### src/rtl/cal_pkg.sv
// Shared definitions for the DCFEB calibration pulse generator.
// FSM encoding, default field widths and pulse-line select codes.
`timescale 1ns/1ps
package cal_pkg;
    typedef enum logic [1:0] {
        IDLE = 2'd0,
        DLY  = 2'd1,
        HIGH = 2'd2,
        LOW  = 2'd3
    } state_t;

    localparam int DLY_W = 8;
    localparam int WID_W = 4;
    localparam int PER_W = 12;
    localparam int CNT_W = 12;

    localparam logic INJ_SEL = 1'b0;
    localparam logic EXT_SEL = 1'b1;
endpackage

### src/rtl/cal_vote3.sv
// Bitwise 2-of-3 majority voter for triplicated registers.
// Purely combinational, no latency, no flow control.
`timescale 1ns/1ps
module cal_vote3 #(
    parameter int W = 1
) (
    input  logic [W-1:0] a,
    input  logic [W-1:0] b,
    input  logic [W-1:0] c,
    output logic [W-1:0] y
);
    assign y = (a & b) | (a & c) | (b & c);
endmodule

### src/rtl/cal_pulse_gen.sv
// Calibration pulse-train generator: delay, then NPULSE pulses of Weff high / Peff period.
// First leading edge lands DELAY+1 cycles after START; START is ignored while busy.
`timescale 1ns/1ps
module cal_pulse_gen #(
    parameter int TMR   = 0,
    parameter int DLY_W = cal_pkg::DLY_W,
    parameter int WID_W = cal_pkg::WID_W,
    parameter int PER_W = cal_pkg::PER_W
) (
    input  logic             CLK40,
    input  logic             RST_RESYNC,
    input  logic             START,
    input  logic             ABORT,
    input  logic             SEL,
    input  logic [DLY_W-1:0] DELAY,
    input  logic [WID_W-1:0] WIDTH,
    input  logic [PER_W-1:0] PERIOD,
    input  logic [7:0]       NPULSE,
    output logic             INJ_OUT,
    output logic             EXT_OUT,
    output logic             BUSY,
    output logic             DONE,
    output logic [11:0]      INJ_SENT,
    output logic [11:0]      EXT_SENT
);
    import cal_pkg::*;

    localparam int DC_A = (DLY_W > PER_W) ? DLY_W : PER_W;
    localparam int DC_W = (DC_A > WID_W) ? DC_A : WID_W;

    // Everything that feeds back on itself lives here so it can be triplicated as one unit.
    typedef struct packed {
        state_t           st;
        logic [DC_W-1:0]  cnt;
        logic [7:0]       idx;
        logic [CNT_W-1:0] inj_sent;
        logic [CNT_W-1:0] ext_sent;
    } core_t;
    localparam int CORE_W = $bits(core_t);

    core_t           cur;
    core_t           nxt;
    logic            done_nxt;
    logic            cfg_ld;
    logic            rise;

    logic            sel_q;
    logic [WID_W-1:0] weff_q;
    logic [PER_W:0]  peff_q;
    logic [7:0]      npulse_q;

    logic [WID_W-1:0] weff_in;
    logic [PER_W:0]  peff_min;
    logic [PER_W:0]  peff_in;

    assign weff_in  = (WIDTH == '0) ? WID_W'(1) : WIDTH;
    assign peff_min = (PER_W+1)'(weff_in) + (PER_W+1)'(1);
    assign peff_in  = ({1'b0, PERIOD} < peff_min) ? peff_min : {1'b0, PERIOD};

    always_comb begin
        nxt      = cur;
        done_nxt = 1'b0;
        cfg_ld   = 1'b0;
        rise     = 1'b0;
        case (cur.st)
            IDLE: begin
                if (START && !ABORT) begin
                    nxt.st  = DLY;
                    nxt.cnt = DC_W'(DELAY);
                    nxt.idx = '0;
                    cfg_ld  = 1'b1;
                end
            end
            DLY, LOW: begin
                if (ABORT)               nxt.st  = IDLE;
                else if (cur.cnt == '0)  rise    = 1'b1;
                else                     nxt.cnt = cur.cnt - DC_W'(1);
            end
            HIGH: begin
                if (ABORT) begin
                    nxt.st = IDLE;
                end else if (cur.cnt == '0) begin
                    // NPULSE of zero never matches, so the train runs until ABORT
                    if (npulse_q != 8'd0 && cur.idx == npulse_q) begin
                        nxt.st   = IDLE;
                        done_nxt = 1'b1;
                    end else begin
                        nxt.st  = LOW;
                        nxt.cnt = DC_W'(peff_q - (PER_W+1)'(weff_q) - (PER_W+1)'(1));
                    end
                end else begin
                    nxt.cnt = cur.cnt - DC_W'(1);
                end
            end
            default: nxt.st = IDLE;
        endcase

        if (rise) begin
            nxt.st  = HIGH;
            nxt.cnt = DC_W'(weff_q - WID_W'(1));
            nxt.idx = cur.idx + 8'd1;
            if (sel_q == EXT_SEL) nxt.ext_sent = cur.ext_sent + CNT_W'(1);
            else                  nxt.inj_sent = cur.inj_sent + CNT_W'(1);
        end
    end

    core_t vote;

    if (TMR != 0) begin : g_tmr
        core_t rep [3];
        always_ff @(posedge CLK40 or posedge RST_RESYNC) begin
            if (RST_RESYNC) begin
                for (int i = 0; i < 3; i++) rep[i] <= '0;
            end else begin
                for (int i = 0; i < 3; i++) rep[i] <= nxt;
            end
        end
        cal_vote3 #(.W(CORE_W)) u_vote (
            .a (rep[0]),
            .b (rep[1]),
            .c (rep[2]),
            .y (vote)
        );
    end else begin : g_single
        core_t rep;
        always_ff @(posedge CLK40 or posedge RST_RESYNC) begin
            if (RST_RESYNC) rep <= '0;
            else            rep <= nxt;
        end
        assign vote = rep;
    end

    assign cur      = vote;
    assign INJ_SENT = cur.inj_sent;
    assign EXT_SENT = cur.ext_sent;

    always_ff @(posedge CLK40 or posedge RST_RESYNC) begin
        if (RST_RESYNC) begin
            sel_q    <= INJ_SEL;
            weff_q   <= WID_W'(1);
            peff_q   <= (PER_W+1)'(2);
            npulse_q <= '0;
        end else if (cfg_ld) begin
            sel_q    <= SEL;
            weff_q   <= weff_in;
            peff_q   <= peff_in;
            npulse_q <= NPULSE;
        end
    end

    always_ff @(posedge CLK40 or posedge RST_RESYNC) begin
        if (RST_RESYNC) begin
            INJ_OUT <= 1'b0;
            EXT_OUT <= 1'b0;
            BUSY    <= 1'b0;
            DONE    <= 1'b0;
        end else begin
            INJ_OUT <= (nxt.st == HIGH) && (sel_q == INJ_SEL);
            EXT_OUT <= (nxt.st == HIGH) && (sel_q == EXT_SEL);
            BUSY    <= (nxt.st != IDLE);
            DONE    <= done_nxt;
        end
    end
endmodule

### config.mk
export PLATFORM = asap7
export DESIGN_NAME = cal_pulse_gen
export DESIGN_NICKNAME = d
export VERILOG_FILES = /design/src/rtl/cal_pkg.sv /design/src/rtl/cal_vote3.sv /design/src/rtl/cal_pulse_gen.sv
export SDC_FILE = /design/constraint.sdc
export NUM_CORES = 1
export LEC_CHECK = 0
export ABC_AREA = 0
export BUFFER_PORTS_ARGS = -buffer_cell BUFx2_ASAP7_75t_R
export CAP_MARGIN = 20
export CORE_MARGIN = 1
export CORE_UTILIZATION = 45
export CORNER = WC
export CTS_CLUSTER_SIZE = 14
export DETAILED_ROUTE_END_ITERATION = 6
export PLACE_DENSITY = 0.62
export SLEW_MARGIN = 10
export SYNTH_ARGS = -nofsm -noshare
export SYNTH_HDL_FRONTEND = slang
export SYNTH_HIERARCHICAL = 1
export SYNTH_MINIMUM_KEEP_SIZE = 0
export SYNTH_SLANG_ARGS = --single-unit
### constraint.sdc
# times in ps, capacitances in fF
create_clock -name CLK40 -period 812 [get_ports CLK40]
set_clock_uncertainty 15 [all_clocks]
set_input_delay 162.4 -clock CLK40 [delete_from_list [all_inputs] [get_ports CLK40]]
set_output_delay 162.4 -clock CLK40 [all_outputs]
set_load 1 [all_outputs]
### asap7_excerpts/config.mk
# From asap7/config.mk (excerpt)
# A value set with ?= is a default, which the design's own settings replace.
export DONT_USE_CELLS          = *x1p*_ASAP7* *xp*_ASAP7*
export DONT_USE_CELLS          += SDF* ICG*
export IO_PLACER_H             ?= M4
export IO_PLACER_V             ?= M5
export PLACE_DENSITY ?= 0.60
export MIN_ROUTING_LAYER       ?= M2
export MIN_CLK_ROUTING_LAYER   ?= M4
export MAX_ROUTING_LAYER       ?= M7
### asap7_excerpts/tech.lef
# From asap7/lef/asap7_tech_1x_201209.lef (excerpt)
LAYER M1
  TYPE ROUTING ;
  DIRECTION VERTICAL ;
  PITCH 0.036 ;
  WIDTH 0.018 ;
END M1
LAYER M2
  TYPE ROUTING ;
  DIRECTION HORIZONTAL ;
  WIDTH 0.018 ;
  PITCH 0.045 0.036 ;
END M2
LAYER M3
  TYPE ROUTING ;
  DIRECTION VERTICAL ;
  PITCH 0.036 ;
  WIDTH 0.018 ;
END M3
LAYER M4
  TYPE ROUTING ;
  DIRECTION HORIZONTAL ;
  PITCH 0.048 ;
  WIDTH 0.024 ;
END M4
LAYER M5
  TYPE ROUTING ;
  DIRECTION VERTICAL ;
  PITCH 0.048 ;
  WIDTH 0.024 ;
END M5
LAYER M6
  TYPE ROUTING ;
  DIRECTION HORIZONTAL ;
  PITCH 0.064 ;
  WIDTH 0.032 ;
END M6
LAYER M7
  TYPE ROUTING ;
  DIRECTION VERTICAL ;
  PITCH 0.064 ;
  WIDTH 0.032 ;
  TYPE ROUTING ;
  DIRECTION VERTICAL ;
END M7
# From asap7/lef/asap7sc7p5t_28_R_1x_220121a.lef (excerpt)
SITE asap7sc7p5t
  CLASS CORE ;
  SIZE 0.054 BY 0.270 ;
END asap7sc7p5t
### asap7_excerpts/setRC.tcl
# From asap7/setRC.tcl (excerpt)
# Resistance in kohm and capacitance in fF, per um of wire. Final timing uses extracted values instead.
set_layer_rc -layer M2 -resistance 4.62311E-02 -capacitance 1.84542E-01
set_layer_rc -layer M3 -resistance 3.63251E-02 -capacitance 1.53955E-01
set_layer_rc -layer M4 -resistance 2.03083E-02 -capacitance 1.89434E-01
set_layer_rc -layer M5 -resistance 1.93005E-02 -capacitance 1.71593E-01
set_layer_rc -layer M6 -resistance 1.18619E-02 -capacitance 1.76146E-01
set_layer_rc -layer M7 -resistance 1.25311E-02 -capacitance 1.47030E-01
set_wire_rc -signal -resistance 3.23151E-02 -capacitance 1.73323E-01
set_wire_rc -clock -resistance 5.13971E-02 -capacitance 1.44549E-01
### asap7_excerpts/cells.lib
/* Parts of the Liberty data used for synthesis and timing (excerpt, values as in the source).
   Cells: for some kinds of gate, the type with the most total area after synthesis (run 1). Some
   cells of the worst setup path after layout (run 1) are included. Some of that path's arcs have
   their delay table, with only the index points near the path's slews and loads. Where several
   tables fit an arc's edges, the slowest sets its delay; tables that set no delay on this path are
   left out. The other tables are samples, cut to their first index points. Units and nominal
   conditions, the same in each file, are given once. Everything else is left out. */
/* asap7/lib/NLDM/asap7sc7p5t_AO_RVT_SS_nldm_211120.lib.gz */
library (asap7sc7p5t_AO_RVT_SS_nldm_211120) {
  delay_model : table_lookup;
  capacitive_load_unit (1,ff);
  leakage_power_unit : "1pW";
  time_unit : "1ps";
  voltage_unit : "1V";
  input_threshold_pct_fall : 50;
  input_threshold_pct_rise : 50;
  nom_temperature : 100;
  nom_voltage : 0.63;
  output_threshold_pct_fall : 50;
  output_threshold_pct_rise : 50;
  slew_lower_threshold_pct_fall : 10;
  slew_lower_threshold_pct_rise : 10;
  slew_upper_threshold_pct_fall : 90;
  slew_upper_threshold_pct_rise : 90;
  operating_conditions (PVT_0P63V_100C) {
    process : 1;
    temperature : 100;
    voltage : 0.63;
  }
  lu_table_template (delay_template_7x7_x1) {
    variable_1 : input_net_transition;
    variable_2 : total_output_net_capacitance;
  }
  cell (AOI211x1_ASAP7_75t_R) {
    area : 0.17496;
    pin (Y) {
      direction : output;
      function : "(!A1 * !B * !C) + (!A2 * !B * !C)";
      timing () {
        related_pin : "A2";
        timing_sense : negative_unate;
        timing_type : combinational;
        cell_rise (delay_template_7x7_x1) {
          index_1 ("10, 20, 40");
          index_2 ("1.44, 2.88, 5.76");
          values ( \
            "28.1344, 41.8912, 69.2048", \
            "30.2298, 44.0555, 71.4558", \
            "33.9116, 47.775, 75.2598" \
          );
        }
      }
    }
    pin (A1) {
      direction : input;
      capacitance : 0.760731;
      rise_capacitance : 0.758134;
      fall_capacitance : 0.760731;
    }
    pin (A2) {
      direction : input;
      capacitance : 0.842862;
      rise_capacitance : 0.833361;
      fall_capacitance : 0.842862;
    }
    pin (B) {
      direction : input;
      capacitance : 0.820116;
      rise_capacitance : 0.811382;
      fall_capacitance : 0.820116;
    }
    pin (C) {
      direction : input;
      capacitance : 0.904409;
      rise_capacitance : 0.904409;
      fall_capacitance : 0.901558;
    }
  }
}
/* asap7/lib/NLDM/asap7sc7p5t_INVBUF_RVT_SS_nldm_220122.lib.gz */
library (asap7sc7p5t_INVBUF_RVT_SS_nldm_211120) {
  lu_table_template (delay_template_7x7_x1) {
    variable_1 : input_net_transition;
    variable_2 : total_output_net_capacitance;
  }
  cell (BUFx2_ASAP7_75t_R) {
    area : 0.0729;
    pin (Y) {
      direction : output;
      function : "A";
      timing () {
        related_pin : "A";
        timing_sense : positive_unate;
        timing_type : combinational;
        cell_rise (delay_template_7x7_x1) {
          index_1 ("80, 160, 320");
          index_2 ("11.52, 23.04");
          values ( \
            "80.8792, 117.768", \
            "95.437, 132.318", \
            "115.442, 152.355" \
          );
        }
      }
    }
    pin (A) {
      direction : input;
      capacitance : 0.5065;
      rise_capacitance : 0.5065;
      fall_capacitance : 0.506375;
    }
  }
}
/* asap7/lib/NLDM/asap7sc7p5t_OA_RVT_SS_nldm_211120.lib.gz */
library (asap7sc7p5t_OA_RVT_SS_nldm_211120) {
  lu_table_template (delay_template_7x7_x1) {
    variable_1 : input_net_transition;
    variable_2 : total_output_net_capacitance;
  }
  cell (OA21x2_ASAP7_75t_R) {
    area : 0.10206;
    leakage_power () {
      value : 2495.68;
    }
    pin (Y) {
      direction : output;
      function : "(A1 * B) + (A2 * B)";
      timing () {
        related_pin : "A2";
        timing_sense : positive_unate;
        timing_type : combinational;
        cell_rise (delay_template_7x7_x1) {
          index_1 ("5, 10, 20");
          index_2 ("1.44, 2.88");
          values ( \
            "29.5848, 35.3592", \
            "31.1378, 36.9426", \
            "34.4244, 40.1702" \
          );
        }
      }
    }
    pin (A1) {
      direction : input;
      capacitance : 0.513005;
      rise_capacitance : 0.508331;
      fall_capacitance : 0.513005;
    }
    pin (A2) {
      direction : input;
      capacitance : 0.542924;
      rise_capacitance : 0.542924;
      fall_capacitance : 0.542145;
    }
    pin (B) {
      direction : input;
      capacitance : 0.531608;
      rise_capacitance : 0.531608;
      fall_capacitance : 0.525547;
    }
  }
}
/* asap7/lib/NLDM/asap7sc7p5t_SEQ_RVT_SS_nldm_220123.lib */
library (asap7sc7p5t_SEQ_RVT_SS_nldm_220123) {
  lu_table_template (delay_template_7x7) {
    variable_1 : input_net_transition;
    variable_2 : total_output_net_capacitance;
  }
  power_lut_template (passive_power_template_7x1) {
    variable_1 : input_transition_time;
  }
  cell (DFFASRHQNx1_ASAP7_75t_R) {
    area : 0.37908;
    leakage_power () {
      value : 4004.39;
    }
    pin (QN) {
      direction : output;
      function : "IQN";
      timing () {
        related_pin : "CLK";
        timing_sense : non_unate;
        timing_type : rising_edge;
        cell_fall (delay_template_7x7) {
          index_1 ("10, 20, 40, 80");
          index_2 ("2.88, 5.76, 11.52");
          values ( \
            "105.75, 126.286, 158.988", \
            "109.433, 129.978, 162.66", \
            "116.347, 136.878, 169.595", \
            "127.4, 147.952, 180.674" \
          );
        }
      }
    }
    pin (CLK) {
      direction : input;
      capacitance : 0.433982;
      rise_capacitance : 0.433982;
      fall_capacitance : 0.433396;
      internal_power () {
        when : "(!D * !RESETN * !SETN * !QN)";
        rise_power (passive_power_template_7x1) {
          index_1 ("5, 10");
          values ( \
            "0.212268, 0.210696" \
          );
        }
      }
    }
    pin (D) {
      direction : input;
      capacitance : 0.527811;
      rise_capacitance : 0.527811;
      fall_capacitance : 0.521693;
    }
    pin (RESETN) {
      direction : input;
      capacitance : 0.704025;
      rise_capacitance : 0.704025;
      fall_capacitance : 0.701066;
    }
    pin (SETN) {
      direction : input;
      capacitance : 1.02641;
      rise_capacitance : 1.02641;
      fall_capacitance : 1.0259;
    }
    ff (IQN,IQNN) {
      clear : "!SETN";
      clocked_on : "CLK";
      next_state : "!D";
      preset : "!RESETN";
    }
  }
}
/* asap7/lib/NLDM/asap7sc7p5t_SIMPLE_RVT_SS_nldm_211120.lib.gz */
library (asap7sc7p5t_SIMPLE_RVT_SS_nldm_211120) {
  lu_table_template (delay_template_7x7_x1) {
    variable_1 : input_net_transition;
    variable_2 : total_output_net_capacitance;
  }
  power_lut_template (power_template_7x7_x1) {
    variable_1 : input_transition_time;
    variable_2 : total_output_net_capacitance;
  }
  cell (OR2x2_ASAP7_75t_R) {
    area : 0.08748;
    pin (Y) {
      direction : output;
      function : "(A) + (B)";
      timing () {
        related_pin : "A";
        timing_sense : positive_unate;
        timing_type : combinational;
        cell_rise (delay_template_7x7_x1) {
          index_1 ("80, 160, 320");
          index_2 ("1.44, 2.88");
          values ( \
            "50.5285, 55.9877", \
            "66.483, 72.3108", \
            "88.6842, 95.2342" \
          );
        }
      }
    }
    pin (A) {
      direction : input;
      capacitance : 0.473034;
      rise_capacitance : 0.464643;
      fall_capacitance : 0.473034;
    }
    pin (B) {
      direction : input;
      capacitance : 0.486821;
      rise_capacitance : 0.486821;
      fall_capacitance : 0.485815;
    }
  }
  cell (OR4x1_ASAP7_75t_R) {
    area : 0.10206;
    pin (Y) {
      direction : output;
      function : "(A) + (B) + (C) + (D)";
      timing () {
        related_pin : "C";
        timing_sense : positive_unate;
        timing_type : combinational;
        cell_fall (delay_template_7x7_x1) {
          index_1 ("10, 20, 40");
          index_2 ("0.72, 1.44");
          values ( \
            "56.8317, 63.1459", \
            "58.7006, 65.0076", \
            "62.1578, 68.4598" \
          );
        }
      }
    }
    pin (A) {
      direction : input;
      capacitance : 0.553988;
      rise_capacitance : 0.553988;
      fall_capacitance : 0.55117;
    }
    pin (B) {
      direction : input;
      capacitance : 0.50988;
      rise_capacitance : 0.503481;
      fall_capacitance : 0.50988;
    }
    pin (C) {
      direction : input;
      capacitance : 0.505853;
      rise_capacitance : 0.497947;
      fall_capacitance : 0.505853;
    }
    pin (D) {
      direction : input;
      capacitance : 0.524946;
      rise_capacitance : 0.515291;
      fall_capacitance : 0.524946;
    }
  }
  cell (XNOR2x2_ASAP7_75t_R) {
    area : 0.16038;
    leakage_power () {
      value : 3279.96;
    }
    pin (Y) {
      direction : output;
      function : "(A * B) + (!A * !B)";
      internal_power () {
        related_pin : "B";
        when : "!A";
        rise_power (power_template_7x7_x1) {
          index_1 ("5, 10, 20");
          index_2 ("1.44, 2.88");
          values ( \
            "0.379542, 0.384957", \
            "0.376069, 0.38137", \
            "0.372643, 0.377975" \
          );
        }
      }
    }
    pin (A) {
      direction : input;
      capacitance : 0.902191;
      rise_capacitance : 0.901377;
      fall_capacitance : 0.902191;
    }
    pin (B) {
      direction : input;
      capacitance : 0.858791;
      rise_capacitance : 0.858791;
      fall_capacitance : 0.773648;
    }
  }
  cell (XOR2x2_ASAP7_75t_R) {
    area : 0.16038;
    pin (Y) {
      direction : output;
      function : "(A * !B) + (!A * B)";
      timing () {
        related_pin : "A";
        timing_sense : positive_unate;
        timing_type : combinational;
        when : "!B";
        cell_fall (delay_template_7x7_x1) {
          index_1 ("20, 40, 80");
          index_2 ("1.44, 2.88");
          values ( \
            "43.9556, 49.5256", \
            "50.4115, 55.9178", \
            "61.8452, 67.5368" \
          );
        }
      }
    }
    pin (A) {
      direction : input;
      capacitance : 0.847255;
      rise_capacitance : 0.783507;
      fall_capacitance : 0.847255;
    }
    pin (B) {
      direction : input;
      capacitance : 0.901156;
      rise_capacitance : 0.901156;
      fall_capacitance : 0.893152;
    }
  }
}
**Yosys cells after proc, flatten, opt, wreduce, memory -nomap -nowiden**

Index checks and enable logic that the tools add are counted.

- Output and inout port bits: 28
- Register bits: 75
- Bits of input ports: 37

- Add/subtract/negate cells: 8
- Reduce and logical (&&, ||, !) cells: 17
- Magnitude comparators: 1
- Eq/ne operators: 10
- Bitwise operators: 1
- Mux-type cells: 26

Operators by type and width:

| operator | count |
|---|---|
| $mux W12 | 8 |
| $mux W46 | 1 |
| $pmux W14 S3 | 1 |
| $add A12 B1 Y12 const B | 2 |
| $sub A12 B1 Y12 const B | 2 |
| $mux W22 | 1 |
| $logic_not A12 Y1 | 1 |
| $lt A12 B5 Y1 | 1 |
| $ne A3 B3 Y1 const B | 4 |
| $sub A12 B4 Y12 | 1 |
| $mux W1 | 9 |
| $add A8 B1 Y8 const B | 1 |
| $eq A8 B8 Y1 | 1 |
| $mux W2 | 4 |
| $mux W8 | 1 |
| $reduce_bool A8 Y1 | 1 |
| $eq A2 B2 Y1 const B | 3 |
| $reduce_and A2 Y1 | 3 |
| $reduce_bool A2 Y1 | 3 |
| $add A4 B1 Y5 const B | 1 |
| $reduce_and A5 Y1 | 1 |
| $sub A4 B1 Y5 const B | 1 |
| $logic_and A1 B1 Y1 | 4 |
| $logic_not A4 Y1 | 1 |
| other kinds (7) | 7 |

**Depth between registers and ports, before layout**

Gate-level depths: netlist (run 1).

- Word-level depth: 9
- Gate-level depth with buffers: 11

**Worst setup path after synthesis (run 1)**

OpenSTA, ideal clock, no wires.

- Kind: reg-to-reg
- Start point: register g_single.rep, in the netlist cur[40]
- End point: register g_single.rep, in the netlist INJ_SENT[11]
- Data arrival time: 507.4 ps
- Cell stages (with the launch flop): 8
- Clock period less this slack: 556.6 ps
- Library setup time: 34.2 ps
- Required time: 762.8 ps
- Slack: 255.4 ps
- Path buffers: 0
- Cells stage by stage: DFFASRHQNx1 AND4x2 NAND3x2 OR4x1 OR3x1 OR5x1 NOR2x1 XNOR2x2

- Word-level cells in the longest chain between the ends: 5

RTL lines:

| what | line | RTL |
|---|---|---|
| start: declaration | cal_pulse_gen.sv:125 | `core_t rep;` |
| start signal: assignment | cal_pulse_gen.sv:128 | `else rep <= nxt;` |
| $logic_not A12 Y1 | cal_pulse_gen.sv:76 | `else if (cur.cnt == '0) rise = 1'b1;` |
| $mux W1 | cal_pulse_gen.sv:76 |  |
| $mux W1 | cal_pulse_gen.sv:75 | `if (ABORT) nxt.st = IDLE;` |
| $mux W1 | cal_pulse_gen.sv:65 | `case (cur.st)` |
| $reduce_and A2 Y1 (no source line) | - |  |

No other way between the ends.
A chain may end at the register's enable or synchronous reset.

**Final worst setup path (run 1)**

- Start point: register g_single.rep, in the netlist cur[27]
- End point: register g_single.rep, in the netlist cur[39]

- Word-level cells in the longest chain between the ends: 4

RTL lines:

| what | line | RTL |
|---|---|---|
| $eq A8 B8 Y1 | cal_pulse_gen.sv:84 | `if (npulse_q != 8'd0 && cur.idx == npulse_q) begin` |
| $logic_and A1 B1 Y1 | cal_pulse_gen.sv:84 |  |
| $ne A4 B4 Y1 (no source line) | - |  |
| $reduce_and A5 Y1 (no source line) | - |  |

No other way between the ends.

**Cells and area after synthesis (run 1), for the excerpt's cell types**

Cells by type:

| library cell | count | area (sq um) |
|---|---|---|
| DFFASRHQNx1 | 75 | 28.431 |
| XNOR2x2 | 42 | 6.736 |
| OA21x2 | 49 | 5.001 |
| BUFx2 | 44 | 3.208 |
| OR2x2 | 13 | 1.137 |
| OR4x1 | 10 | 1.021 |
| XOR2x2 | 5 | 0.802 |
| AOI211x1 | 2 | 0.350 |
| types not in the excerpt (28) | 252 | 22.876 |
| all cells | 492 | 69.561 |

**Cell delays on the worst setup path of the routed design (run 1)**

With extracted wires. A load is pins plus wire; the timer also models wire resistance, so a delay can differ from the table's value at that load.

- Kind: reg-to-reg
- Clock arrival at the launching flip-flop: 94.7 ps

Arc by arc:

| library cell | timing arc | edge in and out | wire delay to the input (ps) | slew at the input (ps) | output load (fF) | arc delay (ps) | arrival at the output (ps) |
|---|---|---|---|---|---|---|---|
| DFFASRHQNx1 | CLK -> QN | rise -> fall | 0.0 | 37.6 | 3.45 | 119.5 | 214.1 |
| XOR2x2 | A -> Y | fall -> fall | 0.2 | 66.5 | 0.59 | 54.6 | 269.0 |
| OR4x1 | C -> Y | fall -> fall | 0.0 | 15.6 | 0.73 | 58.0 | 326.9 |
| OR3x1 | C -> Y | fall -> fall | 0.1 | 22.1 | 2.42 | 58.1 | 385.1 |
| OR3x1 | B -> Y | fall -> fall | 0.5 | 36.6 | 1.58 | 55.6 | 441.2 |
| AOI211x1 | A2 -> Y | fall -> rise | 0.1 | 28.1 | 3.77 | 53.8 | 495.1 |
| BUFx2 | A -> Y | rise -> rise | 0.5 | 97.0 | 12.52 | 85.7 | 581.3 |
| OR2x2 | A -> Y | rise -> rise | 1.7 | 100.3 | 0.57 | 51.2 | 634.2 |
| OA21x2 | A2 -> Y | rise -> rise | 0.0 | 15.0 | 0.62 | 29.5 | 663.7 |

- Data arrival time: 663.8 ps
- Required time: 861.6 ps
- Slack: 197.8 ps

==> results of run 1 <==
-- worst paths after layout --
check | slack, ps | endpoint | start
setup / recovery | 198 | cur[39]$_DFFE_PP0P_ | cur[27]$_DFFE_PP0P_
min in group asynchronous | 84 | INJ_SENT[2]$_DFFE_PP0P_ | RST_RESYNC
hold reg to reg | 80 | peff_q[4]$_DFFE_PP0P_ | peff_q[4]$_DFFE_PP0P_
max in group asynchronous | 523 | cur[37]$_DFFE_PP0P_ | RST_RESYNC
hold / removal | 80 | peff_q[4]$_DFFE_PP0P_ | peff_q[4]$_DFFE_PP0P_
setup reg to reg | 198 | cur[39]$_DFFE_PP0P_ | cur[27]$_DFFE_PP0P_
-- synth_stat cells (2+ instances only) --
| cell | instances |
|---|---|
| XOR2x2 | 5 |
| INVx1 | 53 |
| OA211x2 | 5 |
| OR4x1 | 10 |
| NAND2x1 | 39 |
| OR5x1 | 4 |
| AO31x2 | 2 |
| AND4x2 | 2 |
| OR3x1 | 16 |
| AO22x1 | 3 |
| OA21x2 | 49 |
| AND5x1 | 2 |
| AOI21x1 | 6 |
| FAx1 | 2 |
| AO32x1 | 6 |
| AO221x1 | 6 |
| AND3x1 | 18 |
| NAND3x1 | 2 |
| BUFx2 | 44 |
| DFFASRHQNx1 | 75 |
| AND2x2 | 17 |
| AO21x1 | 22 |
| AND4x1 | 7 |
| OAI21x1 | 14 |
| OR2x2 | 13 |
| NOR2x1 | 17 |
| AOI211x1 | 2 |
| NOR3x1 | 2 |
| XNOR2x2 | 42 |
-- routing by layer --
metal / wire (um) / up-vias
M1: - / 1768
M2: 544 / 2601
M3: 555 / 211
M4: 89 / 52
M5: 53 / 0
M6: 0 / 0
M7: 0 / -
-- cell families (layout without fill, tap and decap cells) --
| group | after synthesis | after routing | synth area share [%] |
|---|---|---|---|
| buffers and inverters | 98 | 137 | 8.15 |
| XOR/XNOR | 48 | 48 | 11.1 |
| AND/OR/NAND/NOR | 150 | 150 | 20.3 |
| AO/OA/AOI/OAI | 118 | 118 | 19.0 |
| adder cells (fa/ha/maj) | 2 | 2 | 0.587 |
| flip-flops | 75 | 75 | 40.9 |
| other | 1 | 75 | 0.0629 |
-- registers in the layout (all words and copies together), names as in the netlist --
register,cells
cur,22
EXT_SENT,12
INJ_SENT,12
peff_q,12
npulse_q,8
weff_q,4
BUSY,1
DONE,1
EXT_OUT,1
INJ_OUT,1
sel_q,1
-- layout make-up --
class                      instances  area [um^2]
inverter                          53         2.35
sequential                        75         28.4
timing repair buffer              68         4.97
clock buffer                      13         1.55
clock inverter                     3        0.350
tap                               90         2.62
tie                               75         3.28
multi-input combinational        318         35.4
fill                             824         71.3
-- cells in the final DEF, fill, tap and decap left out, types with 3 or more instances in the layout --
| master | count |
|---|---|
| DFFASRHQNx1 | 75 |
| TIEHIx1 | 75 |
| BUFx2 | 68 |
| INVx1 | 52 |
| OA21x2 | 49 |
| XNOR2x2 | 42 |
| NAND2x1 | 39 |
| AO21x1 | 22 |
| AND3x1 | 18 |
| NOR2x1 | 17 |
| AND2x2 | 17 |
| OR3x1 | 16 |
| OAI21x1 | 14 |
| OR2x2 | 13 |
| OR4x1 | 10 |
| BUFx4 | 9 |
| AND4x1 | 7 |
| AO32x1 | 6 |
| AOI21x1 | 6 |
| AO221x1 | 6 |
| XOR2x2 | 5 |
| OA211x2 | 5 |
| OR5x1 | 4 |
| AO22x1 | 3 |
| INVx6 | 3 |
-- power breakdown --
| group | internal (mW) | switching [mW] | total [mW] |
|---|---|---|---|
| sequential | 0.0853 | 0.0180 | 0.103 |
| combinational | 0.0446 | 0.0314 | 0.0764 |
| clock | 0.0292 | 0.0315 | 0.0608 |
-- worst max-delay path: cells and delay by family (launching register included) --
kind / cells / cell delay (ps)
AND/OR/NAND/NOR: 4 / 223
flip-flops: 1 / 119
buffers and inverters: 1 / 86
XOR/XNOR: 1 / 55
AO/OA/AOI/OAI: 2 / 83
==> reports/results.ini, run 1 <==
[status]
outcome=finished clean

[die]
die-area_um2=208
die_y_um=14.4
die_w_um=14.4
coreArea_um2=150
rows=45
initial_core_util_pct=46.3
ios=65

[power]
p_leak_nw=720
p_total_uw=241
power_density_mw_per_mm2=3050
max-vdd-ir-drop_mv=0.921

[timing]
finalCriticalPeriod_ps=614
period_share_pct=75.6
worstMarginPinSlew_ps=254
relSlewSlack_pct=20.8
hold_viol_final=0
finalSetupTns_ps=0
rsz0062_at_grt=false
max_freq_mhz=1630
timing.final.max_slew_violations=0
fin_ws_ps=198
setup_violations=0
holdWs_ps=79.8

[placed_design]
placedCellCount=679
dpl.hpwl_um=960
portBuffers=64
placed_cell_area_um2=77.1
dp_slack_ps=210
place_congestion=0.543

[global_routing]
grt_pass1_vias=4300
m2_usage_pct=19.4
busiest_layer=M2
use_m4_pct=2.19
use_m3_pct=13.3
grt_max_degree=45
grt_usage_pct=7.66
grt_pass1_wl_mm=2.07
overflow=0

[clock_tree]
cts_buffers=9
cts_sinks=75
holdBufCountCts=0
ctsHtreeMaxLevel=3
clock-root-buffer=BUFx4
worstSkewPairLatency_ps=95
clockBufferDepth=2
postCtsSetupRepairBufs=0
clk_pin_slew_worst_paths_ps=38
post_cts_resized=0
cts_tree=done

[logic_synthesis]
async_flop_share_pct=100
synthesis.area_um2=69.6
synth_top_area_share_pct=40.9
ys_types=36
ys_seq_elements=75
seq_area_frac_synth_pct=40.9
netlist_top_cells_area=DFFASRHQNx1 41%, XNOR2x2 9.7%, OA21x2 7.2%, NAND2x1 4.9%, BUFx2 4.6%
ys.flop_type=DFFASRHQNx1
synth_top_cell_by_area=DFFASRHQNx1
yosys_warnings=32
avgSynthCellArea_um2=0.141
netlist_instances=492

[routing]
ant_nets=0
drt_iter0_drc=140
via_count=4632
wl_mm=1.24
wire_per_inst_um=1.79
drc=0
viasPerCell=6.66
firstDrtPassIters=2

[job]
maxCapViolations=0

[critical_path]
critPathSlowestCell=DFFASRHQNx1
ff2ff_path_depth=8
max_stage_delay_ps=119
cp-start-kind=flip-flop
criticalPathCategory=flip-flop to flip-flop
worstPathArrival_ps=664
cpMostUsedCell=OR3x1
cp_max_fo=16
cp_cell_sequence=XOR2x2 -> OR4x1 -> OR3x1 -> OR3x1 -> AOI211x1 -> BUFx2 -> OR2x2 -> OA21x2
end_kind=flip-flop
required_ps=862

[finish]
areaGrowthSynthToFinish_pct=13.5
postLayoutCellArea_um2=79.0
fin_cells=695
n_antenna_cell=0
fin_nets=639
final_layout_size_suffix_gt1_share_pct=36.7
final_util_pct=52.6

[hold_path]
whs_path_depth=1
min_path_type=flip-flop to flip-flop

(Power assumes the default switching activity.)
==> run 2, diff against run 1 <==
Settings changed: PLACE_DENSITY 0.62 to 0.64.
Clock period 812 ps to 520 ps, I/O delays scaled along.
==> run 2 against run 1 <==
  * The run now ends with setup timing unresolved
  * Critical path depth increased by 2
  * Worst hold slack lost 66 ps
  * Core utilization up 2.9 points
  * Non-clock buffer count increased by 51
  * Die area stayed put
  * Routed wire length rose by 1.1%
==> reports/results.ini, run 2 (synthesis gave the netlist of run 1 again) <==
[status]
outcome=finished, violations left
violations=setup timing

[global_routing]
grt_max_degree=45
grt_pass1_vias=4461
grt_usage_pct=7.44
overflow=0
grt_pass1_wl_mm=2.03

[die]
die_w_um=14.4
die-area_um2=208
coreArea_um2=150
ios=65
initial_core_util_pct=46.3
rows=45
die_y_um=14.4

[timing]
fin_ws_ps=-6.90
hold_viol_final=0
timing.final.max_slew_violations=0
period_share_pct=101
worstMarginPinSlew_ps=142
relSlewSlack_pct=55.7
rsz0062_at_grt=true
finalCriticalPeriod_ps=527
holdWs_ps=13.4
setup_violations=4
max_freq_mhz=1900

[power]
max-vdd-ir-drop_mv=1.32
p_leak_nw=797
p_total_uw=385
power_density_mw_per_mm2=4630

[routing]
via_count=4805
wl_m3_um=596
wl_mm=1.26
firstDrtPassIters=4
ant_nets=0
drc=0
wire_per_inst_um=1.68
dr.max_layer_used=M5
drt-m2-wl_um=527
wl_m4_um=93
viasPerCell=6.44
drt_iter0_drc=99

[clock_tree]
holdBufCountCts=0
worstSkewPairLatency_ps=94
cts_sinks=75
cts_tree=done
cts_buffers=9
clockBufferDepth=2
clk_pin_slew_worst_paths_ps=36
ctsHtreeMaxLevel=3
clock-root-buffer=BUFx4

[job]
maxCapViolations=0

[finish]
n_antenna_cell=0
fin_nets=690
areaGrowthSynthToFinish_pct=19.7
largest_reg_flops=22
final_cell_mix=115 x BUFx2, 75 x DFFASRHQNx1, 75 x TIEHIx1
final_layout_size_suffix_gt1_share_pct=42.5
postLayoutCellArea_um2=83.3
final_common_cell=BUFx2

[placed_design]
portBuffers=64
place_congestion=0.576
dpl.hpwl_um=989
placed_cell_area_um2=80.8

[critical_path]
r2r_end=cur[42]$_DFFE_PP0P_
end_kind=flip-flop
max_stage_delay_ps=103
worstPathArrival_ps=577
r2r-start=peff_q[0]$_DFFE_PP0P_
ff2ff_path_depth=10
cp_max_fo=5
critPathSlowestCell=DFFASRHQNx1
cp-start-kind=flip-flop
r2r_slack_ps=-7
required_ps=571
cp_cell_sequence=INVx2 -> NAND2x2 -> FAx1 -> NOR2x1 -> AO221x1 -> AND3x2 -> NAND2x1 -> XNOR2x2 -> AOI211x1 -> OA31x2
critPathLaunch=peff_q[0]$_DFFE_PP0P_
criticalPathCategory=flip-flop to flip-flop
crit_end=cur[42]$_DFFE_PP0P_

[hold_path]
min_path_type=input port to async pin

run 2: through the flow:
stage / std cells / TNS [ps] / utilization, % / worst slack, ps
2_1_floorplan: 566 / -105 / - / -23.9
3_3_place_gp: 724 / -0.316 / 53.8 / -0.316
3_5_place_dp: 724 / -12.8 / 53.8 / -7.85
4_1_cts: 743 / -11.6 / 55.1 / -6.72
5_1_grt: 746 / -154 / 55.4 / -27.8
6_report: 746 / -9.45 / 55.4 / -6.90
run 2: worst max-delay path, delay by kind of cell, from the launching register on:
kind | cells | cell delay (ps)
compound gates | 3 | 133
fa+ha+maj | 1 | 59
buf+inv | 1 | 26
xor+xnor | 1 | 59
flops | 1 | 103
simple gates | 4 | 105
run 2: routing by layer:
metal | GRT usage, % | vias to the layer above
M7 | 0 | -
M6 | 0 | 0
M5 | 2.73 | 0
M4 | 2.47 | 41
M3 | 14.2 | 204
M2 | 17.3 | 2691
M1 | - | 1869
run 2: what timing repair did:
action | 4_1_cts | 5_1_grt
setup buffers | 3 | 3
pin swaps | 3 | 6
setup endpoints to repair | 8 | 12
gates resized for setup | 1 | 4
run 2: final cells by class:
type,count,area [um^2]
multi-input combinational,318,35.8
tie,75,3.28
fill,816,67.0
timing repair buffer,119,9.05
inverter,53,2.41
clock buffer,13,1.44
clock inverter,3,0.248
sequential,75,28.4
tap,90,2.62
run 2: how the worst min path moves through the flow:
stage,cells past startpoint,start,endpoint
CTS,2,RST_RESYNC,INJ_SENT[10]$_DFFE_PP0P_
global placement,1,peff_q[4]$_DFFE_PP0P_,peff_q[4]$_DFFE_PP0P_
finish,2,RST_RESYNC,INJ_SENT[10]$_DFFE_PP0P_
floorplan,1,peff_q[4]$_DFFE_PP0P_,peff_q[4]$_DFFE_PP0P_
global route,2,RST_RESYNC,INJ_SENT[6]$_DFFE_PP0P_
detailed placement,1,peff_q[4]$_DFFE_PP0P_,peff_q[4]$_DFFE_PP0P_
run 2: power by group:
part | switching, mW | total, mW | leakage (nW) | internal, mW
registers | 0.0170 | 0.151 | 183 | 0.133
clock network | 0.0457 | 0.0865 | 28.2 | 0.0408
logic | 0.0645 | 0.148 | 586 | 0.0830
==> run 3, diff against run 2 <==
Settings changed: PLACE_DENSITY 0.64 to default, PLACE_DENSITY_LB_ADDON from default to 0.08.
==> run 3 against run 2 <==
  * The flow still finishes with violations (setup timing)
  * Via count down 1.6%
  * Register-to-register slack worse by 3 ps
  * Worst setup slack worse by 2.7 ps
  * Die area unchanged
  * Flip-flop and latch count unchanged
  * Combinational power about the same
  * Routed wire length up 1.2%
  * Total power up 0.30%
  * Highest routed layer unchanged
==> reports/results.ini, run 3 (synthesis gave the netlist of run 1 again) <==
[status]
outcome=finished, violations left
violations=setup timing

[clock_tree]
worstSkewPairLatency_ps=94
cts_tree=done
holdBufCountCts=0
clk_pin_slew_worst_paths_ps=38
cts_sinks=75
cts_buffers=9
clockBufferDepth=2
ctsHtreeMaxLevel=3
clock-root-buffer=BUFx4

[timing]
relSlewSlack_pct=43.9
finalCriticalPeriod_ps=530
fin_ws_ps=-9.57
max_freq_mhz=1890
period_share_pct=102
setup_violations=7
rsz0062_at_grt=true
worstMarginPinSlew_ps=179
hold_viol_final=0
timing.final.max_slew_violations=0
finalSetupTns_ps=-29.8

[routing]
drc=0
wl_mm=1.27
firstDrtPassIters=4
drt_iter0_drc=160
viasPerCell=6.33
wire_per_inst_um=1.70
via_count=4729
ant_nets=0

[power]
p_total_uw=386
power_density_mw_per_mm2=4640
p_leak_nw=800
max-vdd-ir-drop_mv=1.47

[finish]
areaGrowthSynthToFinish_pct=19.6
final_layout_size_suffix_gt1_share_pct=42.6
largest_reg_flops=22
final_common_cell=BUFx2
n_antenna_cell=0
fin_cells=747
fin_nets=691
final_cell_mix=114 x BUFx2, 75 x DFFASRHQNx1, 75 x TIEHIx1

[die]
die_y_um=14.4
rows=45
die-area_um2=208
die_w_um=14.4
initial_core_util_pct=46.3
ios=65
coreArea_um2=150

[placed_design]
placedCellCount=724
dpl.hpwl_mm=1.00
portBuffers=64
place_congestion=0.567

[critical_path]
criticalPathCategory=flip-flop to flip-flop
cp_cell_sequence=INVx2 -> NAND2x2 -> FAx1 -> NOR2x1 -> AO221x1 -> AND3x2 -> NAND2x1 -> XNOR2x2 -> AOI211x1 -> OA31x2
cp-start-kind=flip-flop
critPathSlowestCell=DFFASRHQNx1
r2r-start=peff_q[0]$_DFFE_PP0P_
required_ps=573
max_stage_delay_ps=105
end_kind=flip-flop
cp_max_fo=5
worstPathArrival_ps=582
critPathLaunch=peff_q[0]$_DFFE_PP0P_

[global_routing]
grt_max_degree=45
overflow=0
grt_pass1_vias=4481
grt_pass1_wl_mm=2.08
grt_usage_pct=7.60

[job]
maxCapViolations=0

[hold_path]
min_path_type=input port to flip-flop
worstHoldStart=NPULSE[5]

[run 3: cell types whose count changed in the layout (fill, tap and decap cells not counted), sizes merged]
cell	delta
INV	+2
BUF	-1
[run 3: per-stage QoR]
step	area, um^2	hold slack (ps)	setup slack (ps)	util (%)
6_report	83.2	23.0	-9.57	55.4
5_1_grt	83.2	15.0	-27.6	55.4
4_1_cts	82.6	20.0	-11.6	55.0
3_5_place_dp	80.8	80.6	-10.9	53.8
3_3_place_gp	80.8	79.1	-2.92	53.8
2_1_floorplan	73.0	75.5	-23.9	-
[run 3: critical path, delay by kind of cell, from the launching register on]
family / cells / cell delay (ps)
compound gates: 3 / 133
xor+xnor: 1 / 59
fa+ha+maj: 1 / 59
buf+inv: 1 / 26
flops: 1 / 105
simple gates: 4 / 105
[run 3: power breakdown]
part           leakage [nW]  internal (mW)  switching [mW]
Combinational           588         0.0821          0.0642
Sequential              183          0.133          0.0174
Clock                  29.1         0.0395          0.0491
Total                   800          0.255           0.131
[run 3: area by class of cell]
class | instances | area (um^2)
Sequential cell | 75 | 28.4
Tie cell | 75 | 3.28
Clock inverter | 5 | 0.423
Fill cell | 815 | 67.0
Timing Repair Buffer | 120 | 9.16
Inverter | 53 | 2.39
Multi-Input combinational cell | 318 | 35.6
Clock buffer | 11 | 1.30
Tap cell | 90 | 2.62
[run 3: per-layer routing]
layer | wire length (um) | global-route usage [%] | vias to the layer above
M7 | 0 | 0 | -
M6 | 0 | 0 | 0
M5 | 43 | 2.87 | 0
M4 | 96 | 2.57 | 35
M3 | 612 | 14.7 | 199
M2 | 518 | 17.4 | 2623
M1 | - | - | 1872
[run 3: path summary, 6_finish.rpt]
path	to	slack, ps	cells past startpoint
min	npulse_q[5]$_DFFE_PP0P_	23	2
max reg2reg	cur[42]$_DFFE_PP0P_	-10	10
min in group asynchronous	INJ_SENT[4]$_DFFE_PP0P_	24	2
max	cur[42]$_DFFE_PP0P_	-10	10
min reg2reg	peff_q[4]$_DFFE_PP0P_	79	1
max in group asynchronous	cur[35]$_DFFE_PP0P_	326	3
[run 3: repair_timing]
item / CTS / global route
setup endpoints to repair: 9 / 13
setup buffers: 1 / 6
gates resized for setup: 0 / 4
endpoints found under the hold margin: 0 / 0
pin swaps: 4 / 4
